<file path="src/rtl/uart_program_loader.sv">
// uart_program_loader: boot-time loader for the CPU's instruction/data RAM.
// Receives an 8N1 serial image (16-bit big-endian length, then big-endian
// 16-bit words), writes each word through a RAM write port, and holds the
// CPU stalled until the full image has been written.
module uart_program_loader #(
    parameter int unsigned CLKS_PER_BIT = 434,
    parameter logic [15:0] BASE_ADDR    = 16'h0000,
    parameter int unsigned MAX_WORDS    = 1024
) (
    input  logic        clk,
    input  logic        reset,
    input  logic        rx,
    output logic        mem_we,
    output logic [15:0] mem_addr,
    output logic [15:0] mem_data,
    output logic        cpu_hold,
    output logic        done,
    output logic        err,
    output logic [15:0] words_loaded
);

    // Last counter value of the half-bit wait (start-bit centre) and of a full bit.
    localparam logic [15:0] HALF_LAST = 16'(CLKS_PER_BIT / 2 - 1);
    localparam logic [15:0] BIT_LAST  = 16'(CLKS_PER_BIT - 1);

    typedef enum logic [1:0] {
        R_IDLE,
        R_START,
        R_DATA,
        R_STOP
    } rx_state_t;

    typedef enum logic [2:0] {
        L_LEN_HI,
        L_LEN_LO,
        L_DATA_HI,
        L_DATA_LO,
        L_DONE,
        L_ERR
    } ld_state_t;

    logic        rx_meta;
    logic        rx_sync;

    rx_state_t   r_state;
    logic [15:0] clk_cnt;
    logic [2:0]  bit_idx;
    logic [7:0]  shift;
    logic        byte_valid;
    logic        frame_err;

    ld_state_t   l_state;
    logic [7:0]  len_hi;
    logic [15:0] len;
    logic [7:0]  data_hi;
    logic [15:0] index;
    logic [15:0] len_next;
    logic [15:0] index_next;

    // Two-flop synchronizer for the asynchronous serial input, preset to idle.
    always_ff @(posedge clk or negedge reset) begin
        if (!reset) begin
            rx_meta <= 1'b1;
            rx_sync <= 1'b1;
        end else begin
            rx_meta <= rx;
            rx_sync <= rx_meta;
        end
    end

    // Bit receiver: start-bit validation, 8 LSB-first data bits, stop-bit check.
    always_ff @(posedge clk or negedge reset) begin
        if (!reset) begin
            r_state    <= R_IDLE;
            clk_cnt    <= '0;
            bit_idx    <= '0;
            shift      <= '0;
            byte_valid <= 1'b0;
            frame_err  <= 1'b0;
        end else begin
            byte_valid <= 1'b0;
            frame_err  <= 1'b0;
            case (r_state)
                R_IDLE: begin
                    if (!rx_sync) begin
                        clk_cnt <= '0;
                        r_state <= R_START;
                    end
                end
                R_START: begin
                    if (clk_cnt == HALF_LAST) begin
                        clk_cnt <= '0;
                        if (!rx_sync) begin
                            bit_idx <= '0;
                            r_state <= R_DATA;
                        end else begin
                            r_state <= R_IDLE;
                        end
                    end else begin
                        clk_cnt <= clk_cnt + 16'd1;
                    end
                end
                R_DATA: begin
                    if (clk_cnt == BIT_LAST) begin
                        clk_cnt <= '0;
                        shift   <= {rx_sync, shift[7:1]};
                        if (bit_idx == 3'd7) begin
                            r_state <= R_STOP;
                        end else begin
                            bit_idx <= bit_idx + 3'd1;
                        end
                    end else begin
                        clk_cnt <= clk_cnt + 16'd1;
                    end
                end
                R_STOP: begin
                    if (clk_cnt == BIT_LAST) begin
                        clk_cnt <= '0;
                        if (rx_sync) begin
                            byte_valid <= 1'b1;
                        end else begin
                            frame_err <= 1'b1;
                        end
                        r_state <= R_IDLE;
                    end else begin
                        clk_cnt <= clk_cnt + 16'd1;
                    end
                end
                default: r_state <= R_IDLE;
            endcase
        end
    end

    // Candidate length and next word index used by the loader decisions.
    always_comb begin
        len_next   = {len_hi, shift};
        index_next = index + 16'd1;
    end

    // Word loader: parses the header, issues one RAM write per word, tracks done/err.
    always_ff @(posedge clk or negedge reset) begin
        if (!reset) begin
            l_state      <= L_LEN_HI;
            len_hi       <= '0;
            len          <= '0;
            data_hi      <= '0;
            index        <= '0;
            mem_we       <= 1'b0;
            mem_addr     <= BASE_ADDR;
            mem_data     <= '0;
            cpu_hold     <= 1'b1;
            done         <= 1'b0;
            err          <= 1'b0;
            words_loaded <= '0;
        end else begin
            mem_we <= 1'b0;
            case (l_state)
                L_LEN_HI: begin
                    if (frame_err) begin
                        l_state <= L_ERR;
                    end else if (byte_valid) begin
                        len_hi  <= shift;
                        l_state <= L_LEN_LO;
                    end
                end
                L_LEN_LO: begin
                    if (frame_err) begin
                        l_state <= L_ERR;
                    end else if (byte_valid) begin
                        len <= len_next;
                        if (len_next == 16'd0) begin
                            l_state <= L_DONE;
                        end else if (32'(len_next) > MAX_WORDS) begin
                            l_state <= L_ERR;
                        end else begin
                            l_state <= L_DATA_HI;
                        end
                    end
                end
                L_DATA_HI: begin
                    if (frame_err) begin
                        l_state <= L_ERR;
                    end else if (byte_valid) begin
                        data_hi <= shift;
                        l_state <= L_DATA_LO;
                    end
                end
                L_DATA_LO: begin
                    if (frame_err) begin
                        l_state <= L_ERR;
                    end else if (byte_valid) begin
                        mem_we       <= 1'b1;
                        mem_data     <= {data_hi, shift};
                        mem_addr     <= BASE_ADDR + index;
                        index        <= index_next;
                        words_loaded <= words_loaded + 16'd1;
                        if (index_next == len) begin
                            l_state <= L_DONE;
                        end else begin
                            l_state <= L_DATA_HI;
                        end
                    end
                end
                // Entered on the write-issue edge, so release lands after the final mem_we cycle.
                L_DONE: begin
                    done     <= 1'b1;
                    cpu_hold <= 1'b0;
                end
                L_ERR: begin
                    err      <= 1'b1;
                    cpu_hold <= 1'b1;
                end
                default: l_state <= L_ERR;
            endcase
        end
    end

endmodule

</file>
<file path="config.mk">
export PLATFORM = asap7
export DESIGN_NAME = uart_program_loader
export DESIGN_NICKNAME = d
export VERILOG_FILES = /design/src/rtl/uart_program_loader.sv
export SDC_FILE = /design/constraint.sdc
export NUM_CORES = 1
export LEC_CHECK = 0
export BUFFER_PORTS_ARGS = -buffer_cell BUFx2_ASAP7_75t_R
export CORE_ASPECT_RATIO = 1.4
export CORE_MARGIN = 1.5
export CORE_UTILIZATION = 31
export CORNER = BC
export CTS_CLUSTER_DIAMETER = 50
export DETAILED_ROUTE_END_ITERATION = 12
export MAX_ROUTING_LAYER = M5
export PLACE_DENSITY = 0.55
export SKIP_CTS_REPAIR_TIMING = 1
export SYNTH_ARGS = -nofsm -noshare
export SYNTH_HDL_FRONTEND = slang
export SYNTH_SLANG_ARGS = --single-unit
</file>
<file path="constraint.sdc">
# times in ps, capacitances in fF
create_clock -name clk -period 300 [get_ports clk]
set_input_delay 45 -clock clk [delete_from_list [all_inputs] [get_ports clk]]
set_output_delay 45 -clock clk [all_outputs]
set_load 2 [all_outputs]
</file>
* Yosys cells after proc, flatten, opt, wreduce, memory -nomap -nowiden *
Cells that the tools add are included.

word-level totals
  register bits = 136
  bits of input ports = 3
  output and inout bits = 52
  word-level logic and storage cells = 103

cells by class
  add/subtract/negate cells = 4
  order comparisons = 1
  equal/unequal tests = 23
  multiplexer cells = 38
  bitwise operators = 2
  reduce and logical (&&, ||, !) cells = 15

operators with widths
  kind                   count
  $add 16x1->16 const B  3
  $mux 16                3
  $pmux 16 s3            1
  $mux 3                 15
  $eq 16x16->1           1
  $eq 16x8->1 const B    1
  $eq 16x9->1 const B    1
  $gt 16x11->1 const B   1
  $logic_not 16->1       1
  $pmux 3 s5             1
  $reduce_and 5->1       3
  $ne 2x2->1 const B     7
  $mux 2                 6
  $ne 3x3->1 const B     4
  $reduce_and 3->1       4
  $eq 3x3->1 const B     3
  $mux 1                 9
  $pmux 2 s4             1
  $eq 3x2->1 const B     2
  $pmux 3 s2             1
  $eq 2x2->1 const B     2
  $reduce_bool 2->1      2
  $reduce_or 2->1        2
  $add 3x1->3 const B    1
  7 further kinds        8

* Logic depth before layout (Yosys ltp) *
Gate-level depths: netlist of the first run.

  word-level depth = 6
  mapped depth = 8
  depth with buffers taken out = 7

* Worst setup path after synthesis of the first run *
OpenSTA, ideal clock, no wires.

  kind = reg2reg
  from = register l_state[1]
  to = register words_loaded[15]
  setup time = 15.3 ps
  data arrival time = 257.6 ps
  data required time = 284.7 ps
  slack = 27.1 ps
  stages on the path, launching flop included = 9
  buffers on the path = 1
  clock period less this slack = 272.9 ps
  cell sequence = DFFASRHQNx1 -> BUFx3 -> OR3x1 -> OR5x1 -> OR5x1 -> OR5x1 -> OR3x1 -> NOR2x1 -> XNOR2x1

between the ends
  longest elaborated chain between the ends = 2

ends and longest elaborated chain
  what                        RTL line  text
  start: declaration          52        ld_state_t l_state;
  start signal: assignment    143       l_state <= L_LEN_HI;
  start signal: assignment    160       l_state <= L_ERR;
  start signal: assignment    163       l_state <= L_LEN_LO;
  $eq 3x2->1                  157       case (l_state)
  $reduce_and 3->1 (no line)  -
  end signal: assignment      196       words_loaded <= words_loaded + 16'd1;
  end: declaration            19        output logic [15:0] words_loaded

Every way passes these cells.
A chain may end at the register's enable or synchronous reset.

* Final worst setup path of the first run *
  from = register index[4]
  to = register l_state[1]

between the ends
  longest elaborated chain between the ends = 6

ends and longest elaborated chain
  what                      RTL line  text
  start: declaration        56        logic [15:0] index;
  start signal: assignment  195       index <= index_next;
  $add 16x1->16             137       index_next = index + 16'd1;
  $eq 16x16->1              197       if (index_next == len) begin
  $mux 3                    197
  $mux 3                    191       end else if (byte_valid) begin
  $mux 3                    189       if (frame_err) begin
  $pmux 3 s5                157
  end signal: assignment    160
  end signal: assignment    190       l_state <= L_ERR;
  end signal: assignment    198       l_state <= L_DONE;

Every way passes these cells. The select of a mux whose other input is x is not followed.

==> metrics.yaml, run 1 <==
run_status:
  outcome: "finished, final reports clean"
timing:
  skew_ps: 3.56
  relSlewSlack: 0.521
  finalCritPeriodShare: 0.904
  slew_viol_final: 0
  fin_tns_setup_ps: 0
  finalHoldViolations: 0
  worstMarginPinSlew_ps: 153
  min_period_ps: 271
  rsz0062_at_grt: "false"
  finalSetupViolations: 0
  fmax_mhz: 3690
grt:
  grt_pass1_wl_um: 2850
  grt_max_degree: 54
  grt_usage: 0.0670
  grt_overflow: 0
  grt_pass1_vias: 5584
setup_path:
  crit_chain: "OR5x1 -> OR4x1 -> OR2x2 -> AND3x1 -> OR5x1 -> OR4x1 -> AO221x1"
  cp-start-kind: "register"
  crit_fanout: 6
  arrival_ps: 327
  cp_slowest_cell: "OR5x1"
  crit_path_end_kind: "register"
  critPathRequiredTime_ps: 356
  criticalPathCategory: "reg2reg"
  critPathMaxStageDelay_ps: 50
power_and_ir_drop:
  p_comb_frac: 0.031
  peakVddDrop_mv: 4.10
  power.density_nw_per_um2: 9470
  p_seq_frac: 0.337
  power.internal_mw: 0.835
  netSwitchingPower_mw: 0.283
  switching_share: 0.253
  clkPwrFrac: 0.633
  total_power_mw: 1.12
  leakagePower_nw: 61.1
floorplan:
  fp.dieW_um: 18.0
  io_pins: 55
  start_util: 0.315
  coreArea_sq_um: 311
  rows: 77
  die_area_sq_um: 433
  fp.dieH_um: 24.0
synth:
  syn_avg_cell_area_sq_um: 0.155
  ys_seq_area_frac: 0.527
  ys.warnings.count: 1
  netlist_area_sq_um: 97.9
  synth_cell_types: 29
  ys_seq_elements: 136
  syn-instance-count: 631
clock_network:
  cts_buffers: 17
  h-tree-depth: 4
  cts_tree: "built"
  cts_root_buf: "BUFx4"
  cts_num_sinks: 136
  insertion_delay_ps: 63
  cts_buffer_depth: 2
  cts.reportedPaths.clkPinSlew_ps: 10
detailed_routing:
  vias: 5895
  drc: 0
  firstDrtPassIters: 4
  via_per_inst: 5.87
  ant_nets: 0
  wl_um: 1740
  drt_iter0_markers: 129
  wl_per_cell_um: 1.73
layout:
  final_nets: 844
  drive_gt1_frac: 0.298
  area_growth_pct: 20.6
  num_antenna_cells: 0
place:
  numPortBuffers: 54
  gp_congestion: 0.582
  dpl.hpwl_um: 1290
worst_hold_path:
  hold_path.class: "in2reg"
run:
  cap_viol_max_count: 0
-- per-layer routing --
| metal | global-route usage | wire (um) |
|---|---|---|
| M5 | 0.0217 | 56 |
| M7 | - | 0 |
| M3 | 0.109 | 938 |
| M4 | 0.0140 | 89 |
| M2 | 0.106 | 654 |
| M6 | - | 0 |
-- final timing paths --
kind	start	to	slack, ps	cells after the start
max in group asynchronous	reset	r_state[1]$_DFFE_PN0P_	202	3
worst max-delay path	index[4]$_DFFE_PN0P_	l_state[1]$_DFFE_PN0P_	29	7
min in group asynchronous	reset	mem_addr[2]$_DFFE_PN0P_	6	2
worst min-delay path	rx	rx_meta$_DFF_PN1_	5	3
worst max register to register	index[4]$_DFFE_PN0P_	l_state[1]$_DFFE_PN0P_	29	7
worst min register to register	rx_meta$_DFF_PN1_	rx_sync$_DFF_PN1_	33	1
-- synthesized netlist by cell type, drive strengths merged --
cell type  count  area [sq um]
AND2          32          2.80
AND3          46          4.02
AND4          10          1.02
AND5           4         0.467
AO21          13          1.14
AO211          1         0.233
AO221          1         0.146
AO32           1         0.117
AOI21         42          4.90
AOI211         2         0.350
BUF           31          2.29
DFFASRHQN    136          51.6
INV           84          3.67
NAND2         43          3.76
NOR2          11         0.962
OA21          37          3.78
OA211          2         0.233
OA22           1         0.146
OAI21         14          1.63
OAI22          3         0.437
OR2           16          1.40
OR3           30          2.62
OR4           12          1.22
OR5            9          1.05
TIEHI          1        0.0437
XNOR2         30          4.83
XOR2          19          3.05
-- metrics by stage --
| stage | cell area, sq um | setup WS, ps | std cells | utilization | hold WS [ps] |
|---|---|---|---|---|---|
| floorplan | 104 | 27.1 | 766 | - | 19.2 |
| global placement | 113 | 33.5 | 973 | 0.362 | 33.4 |
| detailed placement | 113 | 30.9 | 973 | 0.362 | 34.4 |
| CTS | 118 | 27.7 | 1002 | 0.379 | -21.8 |
| global route | 118 | 22.0 | 1005 | 0.380 | 1.70 |
| finish | 118 | 28.8 | 1005 | 0.380 | 4.99 |
-- power by group through the flow --
stage,combinational [mW],sequential (mW),clock (mW)
4_1_cts,0.0333,0.377,0.721
3_5_place_dp,0.0334,0.385,0
2_1_floorplan,0.0167,0.385,0
5_1_grt,0.0379,0.376,0.744
3_3_place_gp,0.0334,0.385,0
6_report,0.0342,0.377,0.708
-- cell type report --
cell class | count | area [sq um]
fill | 1512 | 193
timing repair buffer | 87 | 6.91
tie | 136 | 5.95
clock inverter | 1 | 0.0729
tap | 154 | 4.49
multi-input combinational | 379 | 40.3
sequential | 136 | 51.6
clock buffer | 28 | 5.04
inverter | 84 | 3.69
-- worst max-delay path: cells and delay by family (launching register included) --
kind	cells	cell delay, ps
AND/OR/NAND/NOR	6	197
flip-flops	1	42
AO/OA/AOI/OAI	1	23
-- cell families after synthesis --
group / synth area share
AO/OA/AOI/OAI: 0.134
XOR/XNOR: 0.0804
buffers and inverters: 0.0609
flip-flops: 0.527
other: 0.000447
AND/OR/NAND/NOR: 0.198
-- sequential cells by signal (all words and copies together) (netlist names), 8 cells and up --
signal        cells
clk_cnt          16
data_hi           8
index            16
len              16
len_hi            8
mem_addr         16
mem_data         16
shift             8
words_loaded     16
-- placed cells by master (no fill, tap or decap), types with 3 or more instances in the layout --
master	Yosys	final
AND2x2	32	32
AND3x1	46	46
AND4x1	10	10
AND5x1	4	4
AO21x1	13	13
AOI21x1	42	42
BUFx10	0	16
BUFx2	29	59
BUFx3	2	29
BUFx8	0	7
DFFASRHQNx1	136	136
INVx1	84	83
NAND2x1	43	43
NOR2x1	11	11
OA21x2	37	37
OAI21x1	14	14
OAI22x1	3	3
OR2x2	16	16
OR3x1	30	30
OR4x1	12	12
OR5x1	9	9
TIEHIx1	1	136
XNOR2x2	29	29
XOR2x2	19	19
No activity file was read; power rests on OpenSTA's default activity.
==> run 2, diff against run 1 <==
==> constraint.sdc (replaced) <==
# times in ps, capacitances in fF
create_clock -name clk -period 350 [get_ports clk]
set_input_delay 52.5 -clock clk [delete_from_list [all_inputs] [get_ports clk]]
set_output_delay 52.5 -clock clk [all_outputs]
set_load 2 [all_outputs]
==> metrics.yaml, run 2 (synthesis results as in run 1) <==
floorplan:
  fp.dieW_um: 18.0  # unchanged
  coreArea_sq_um: 311  # unchanged
  io_pins: 55  # unchanged
  start_util: 0.315  # unchanged
  rows: 77  # unchanged
  fp.dieH_um: 24.0  # unchanged
  die_area_sq_um: 433  # unchanged
layout:
  num_antenna_cells: 0  # unchanged
  fillers: 1544  # +2.1%
  final_nets: 825  # -2.3%
  final_cell_mix: "DFFASRHQNx1 (136), TIEHIx1 (136), INVx1 (83)"
  drive_gt1_frac: 0.284  # -0.0143
  fin_util: 0.377  # -0.00267
  area_growth_pct: 19.7
grt:
  grt_max_degree: 44  # -19%
  grt_usage: 0.0679  # +0.000959
  grt_overflow: 0  # unchanged
  grt_pass1_wl_um: 2920  # +2.2%
  grt_pass1_vias: 5620  # +0.64%
run_status:
  outcome: "finished, final reports clean"
detailed_routing:
  via_per_inst: 6.14  # +4.7%
  drt_iter0_markers: 90  # -30%
  wl_um: 1800  # +3.3%
  drc: 0  # unchanged
  vias: 6068  # +2.9%
  wl_per_cell_um: 1.82  # +5.1%
  ant_nets: 0  # unchanged
  firstDrtPassIters: 4  # unchanged
timing:
  finalHoldViolations: 0  # unchanged
  relSlewSlack: 0.585  # +0.0640
  worstMarginPinSlew_ps: 133  # -20.5 ps
  fin_tns_setup_ps: 0  # unchanged
  fmax_mhz: 3390  # -8.0%
  slew_viol_final: 0  # unchanged
  finalWorstSetupSlack_ps: 55.2  # +26.3 ps
  min_period_ps: 295  # +23.7 ps
  finalCritPeriodShare: 0.842  # -0.0615
  finalSetupViolations: 0  # unchanged
  skew_ps: 4.93  # +1.37 ps
  rsz0062_at_grt: "false"
worst_hold_path:
  hold_path.class: "in2async"
clock_network:
  insertion_delay_ps: 64  # about the same
  cts.reportedPaths.clkPinSlew_ps: 11  # about the same
  cts_buffers: 17  # unchanged
  cts_root_buf: "BUFx4"
  cts_buffer_depth: 2  # unchanged
  cts_num_sinks: 136  # unchanged
  h-tree-depth: 4  # unchanged
  cts_tree: "built"
setup_path:
  cp-start-kind: "register"
  critPathRequiredTime_ps: 396  # +40 ps
  crit_chain: "OR3x1 -> OR5x1 -> OR5x1 -> OR5x1 -> OR3x1 -> NOR2x1 -> XNOR2x1"
  cpMostUsedCell: "OR5x1"
  cp_num_buf_inv: 0  # unchanged
  critPathMaxStageDelay_ps: 61  # +11 ps
  arrival_ps: 341  # +14 ps
  cp_slowest_cell: "DFFASRHQNx1"
  critPathTopFamily: "simple AND/OR/NAND/NOR gates"
  crit_fanout: 9  # +3
  criticalPathCategory: "reg2reg"
  crit_path_end_kind: "register"
run:
  cap_viol_max_count: 0  # unchanged
place:
  numPortBuffers: 54  # unchanged
  dpl.hpwl_um: 1310  # +1.2%
  place_ws_ps: 59.9  # +29.0 ps
  gp_congestion: 0.619  # +6.4%
power_and_ir_drop:
  leakagePower_nw: 59.2  # -3.2%
  power.density_nw_per_um2: 8920  # -5.9%
  peakVddDrop_mv: 3.09  # -25%
-- run 2: layer usage --
metal	vias up	wire, um	GRT usage	share of wire
M1	2320	-	-	-
M2	3493	690	0.109	0.38
M3	203	960	0.111	0.53
M4	52	93	0.0156	0.052
M5	0	53	0.0185	0.030
M6	0	0	-	0
M7	-	0	-	0
-- run 2: layout make-up --
cell class	instances	area [sq um]	share of cell area
clock inverter	2	0.175	0.00149
clock buffer	29	5.77	0.0493
inverter	84	3.69	0.0315
sequential	136	51.6	0.440
multi-input combinational	379	40.3	0.344
tap	154	4.49	0.0383
timing repair buffer	68	5.25	0.0448
tie	136	5.95	0.0508
-- run 2: worst paths after layout --
kind	slack, ps	endpoint	depth (start not counted)	startpoint
setup / recovery	55	words_loaded[15]$_DFFE_PN0P_	7	l_state[0]$_DFFE_PN0P_
hold / removal	10	mem_we$_DFF_PN0_	2	reset
setup reg to reg	55	words_loaded[15]$_DFFE_PN0P_	7	l_state[0]$_DFFE_PN0P_
hold reg to reg	30	rx_sync$_DFF_PN1_	1	rx_meta$_DFF_PN1_
max in group asynchronous	252	bit_idx[0]$_DFFE_PN0P_	3	reset
min in group clk	12	rx_meta$_DFF_PN1_	3	rx
-- run 2: report_power, final --
group	switching [mW]	total (mW)	internal, mW
Combinational	0.0266	0.0296	0.00299
Sequential	0.000339	0.323	0.322
Clock	0.232	0.693	0.461
-- run 2: stage by stage --
step	hold slack (ps)	total power, mW	instance area (sq um)	instances
floorplan	26.7	0.344	104	766
global placement	31.4	0.359	111	954
detailed placement	31.7	0.359	111	954
CTS	-13.6	1.05	117	985
global route	8.48	1.08	117	988
finish	9.65	1.05	117	988
==> run 3, diff against run 2 <==
--- a/config.mk
+++ b/config.mk
@@ -5,6 +5,7 @@
 export SDC_FILE = /design/constraint.sdc
 export NUM_CORES = 1
 export LEC_CHECK = 0
+export ABC_AREA = 1
 export BUFFER_PORTS_ARGS = -buffer_cell BUFx2_ASAP7_75t_R
 export CORE_ASPECT_RATIO = 1.4
 export CORE_MARGIN = 1.5
@@ -13,7 +14,7 @@
 export CTS_CLUSTER_DIAMETER = 50
 export DETAILED_ROUTE_END_ITERATION = 12
 export MAX_ROUTING_LAYER = M5
-export PLACE_DENSITY = 0.55
+export PLACE_DENSITY = 0.56
 export SKIP_CTS_REPAIR_TIMING = 1
 export SYNTH_ARGS = -nofsm -noshare
 export SYNTH_HDL_FRONTEND = slang
==> constraint.sdc (replaced) <==
# times in ps, capacitances in fF
create_clock -name clk -period 245 [get_ports clk]
set_input_delay 36.75 -clock clk [delete_from_list [all_inputs] [get_ports clk]]
set_output_delay 36.75 -clock clk [all_outputs]
set_load 2 [all_outputs]
==> metrics.yaml, run 3 <==
detailed_routing:
  vias: 6677  # +10%
  firstDrtPassIters: 4  # unchanged
  wl_m3_um: 1040  # +8.4%
  via_per_inst: 5.72  # -6.9%
  wl_um: 1930  # +7.6%
  ant_nets: 0  # unchanged
  drc: 0  # unchanged
  wl_per_cell_um: 1.65  # -9.0%
  wl_m4_um: 64  # -31%
  drt_iter0_markers: 119  # +32%
  drt-m2-wl_um: 764  # +11%
timing:
  slew_viol_final: 0  # unchanged
  skew_ps: 4.87  # -0.0658 ps
  fin_tns_setup_ps: 0  # unchanged
  finalCritPeriodShare: 0.980  # +0.138
  finalSetupViolations: 0  # unchanged
  whs_ps: 7.56  # -2.09 ps
  finalHoldViolations: 0  # unchanged
  worstMarginPinSlew_ps: 135  # +2.08 ps
  relSlewSlack: 0.578  # -0.00651
  fmax_mhz: 4160  # +23%
  rsz0062_at_grt: "true"
  min_period_ps: 240  # -54.7 ps
layout:
  area_growth_pct: 24.6
  finalNonFillerCells: 1168  # +18%
  num_antenna_cells: 0  # unchanged
  fillers: 1777  # +15%
  drive_gt1_frac: 0.228  # -0.0560
  final_cell_mix: "DFFASRHQNx1 (136), TIEHIx1 (136), NOR2x1 (123)"
  final_cell_area_sq_um: 132  # +12%
  final_nets: 999  # +21%
grt:
  grt_pass1_wl_um: 3160  # +8.3%
  grt_pass1_vias: 6385  # +14%
  grt_max_degree: 46  # +4.5%
  grt_usage: 0.0690  # +0.00106
  grt_overflow: 0  # unchanged
setup_path:
  crit_path_end_kind: "register"
  arrival_ps: 284  # -57 ps
  criticalPathCategory: "reg2reg"
  crit_fanout: 5  # -4
  cp-start-kind: "register"
  critPathRequiredTime_ps: 288  # -108 ps
synth:
  synthMostInstantiatedCell: "DFFASRHQNx1"
  netlist_area_sq_um: 106  # +7.9%
  synth_top_area_cell: "DFFASRHQNx1"
  syn-instance-count: 746  # +18%
  syn_avg_cell_area_sq_um: 0.142  # -8.8%
  ys.warnings.count: 1  # unchanged
  ys_seq_elements: 136  # unchanged
  synth_top_area_frac: 0.488  # -0.0385
  synthTopCellsByCount: "DFFASRHQNx1 (136), NOR2x1 (123), INVx1 (121)"
  async_flop_share: 1.00  # unchanged
  ys_seq_area_frac: 0.488  # -0.0385
  synth-main-ff-cell: "DFFASRHQNx1"
  synth_cell_types: 31  # +6.9%
  synthTopCellsByArea: "DFFASRHQNx1 (49%), NOR2x1 (10%), AO21x1 (8.0%), NAND2x1 (5.6%), INVx1 (5.0%)"
power_and_ir_drop:
  leakagePower_nw: 71.6  # +21%
  p_seq_frac: 0.276  # -0.033
  switching_share: 0.266  # +0.0181
  clkPwrFrac: 0.697  # +0.034
  netSwitchingPower_mw: 0.444  # +72%
  power.internal_mw: 1.23  # +56%
  p_comb_frac: 0.027  # about the same
  peakVddDrop_mv: 6.80  # +120%
  power.density_nw_per_um2: 12700  # +43%
place:
  dpl.hpwl_um: 1430  # +9.1%
  placed_cell_area_sq_um: 123  # +11%
  place_inst: 1122  # +18%
  gp_congestion: 0.622  # +0.48%
  numPortBuffers: 54  # unchanged
clock_network:
  cts_tree: "built"
  insertion_delay_ps: 60  # -3 ps
  cts_num_sinks: 136  # unchanged
  cts_root_buf: "BUFx8"
  cts.reportedPaths.clkPinSlew_ps: 10  # about the same
  cts_buffer_depth: 2  # unchanged
  cts_buffers: 17  # unchanged
  h-tree-depth: 4  # unchanged
floorplan:
  die_area_sq_um: 462  # +6.7%
  fp.dieW_um: 18.6  # +3.2%
  start_util: 0.314  # -0.000415
  io_pins: 55  # unchanged
  fp.dieH_um: 24.8  # +3.4%
  coreArea_sq_um: 336  # +8.0%
  rows: 80  # +3.9%
run:
  cap_viol_max_count: 0  # unchanged
run_status:
  outcome: "finished, final reports clean"
worst_hold_path:
  hold_path.class: "in2async"
run 3: final timing paths:
kind | from | endpoint | slack [ps] | depth (start not counted)
max | index[6]$_DFFE_PN0P_ | l_state[2]$_DFFE_PN0P_ | 5 | 12
min | reset | data_hi[2]$_DFFE_PN0P_ | 8 | 3
max reg2reg | index[6]$_DFFE_PN0P_ | l_state[2]$_DFFE_PN0P_ | 5 | 12
min reg2reg | rx_meta$_DFF_PN1_ | rx_sync$_DFF_PN1_ | 31 | 1
max in group asynchronous | reset | words_loaded[12]$_DFFE_PN0P_ | 154 | 4
min in group clk | rx | rx_meta$_DFF_PN1_ | 11 | 4
run 3: layer usage:
metal | share of wire | vias to the layer above | global-route usage
M4 | 0.033 | 53 | 0.0131
M6 | 0 | 0 | -
M7 | 0 | - | -
M1 | - | 2700 | -
M5 | 0.032 | 0 | 0.0212
M2 | 0.40 | 3770 | 0.109
M3 | 0.54 | 154 | 0.114
run 3: power by group through the flow:
stage                     sequential, mW  clock, mW  combinational, mW
after floorplan                    0.471          0             0.0202
after global placement             0.471          0             0.0422
after detailed placement           0.471          0             0.0424
after CTS                          0.462       1.19             0.0425
after global routing               0.461       1.22             0.0489
final                              0.462       1.17             0.0445
run 3: cell families after synthesis:
| group | synth area share |
|---|---|
| AOI/OAI and AO/OA | 0.158 |
| xor gates and xnor gates | 0.0518 |
| buffers and inverters | 0.0718 |
| DFF | 0.488 |
| other | 0.000414 |
| and+or+nand+nor | 0.230 |
run 3: final cells by class:
type                            instances  area (sq um)  area share
Tie cell                              136          5.95      0.0452
Clock inverter                          9         0.744     0.00565
Timing Repair Buffer                  120          10.2      0.0772
Tap cell                              160          4.67      0.0354
Sequential cell                       136          51.6       0.392
Multi-Input combinational cell        460          46.6       0.354
Inverter                              125          5.54      0.0421
Clock buffer                           22          6.36      0.0483
run 3: stage by stage:
step                      setup slack [ps]   util  power [mW]
final                                 4.82  0.392        1.67
after global routing                 -1.56  0.392        1.73
after CTS                           -0.795  0.388        1.69
after detailed placement              2.96  0.367       0.514
after global placement                5.44  0.367       0.514
after floorplan                      -11.1      -       0.492
run 3: critical path, cell delays in order (launching register included):
cell and delay (ps):
DFFASRHQNx1 49, NOR2x1 15, NAND2x1 19, NOR2x2 19
INVx3 9, NOR2x2 9, XOR2x2 27, XOR2x2 25
NAND2x1 7, NOR2x1 11, AND2x2 16, OAI21x1 8
AOI21x1 9
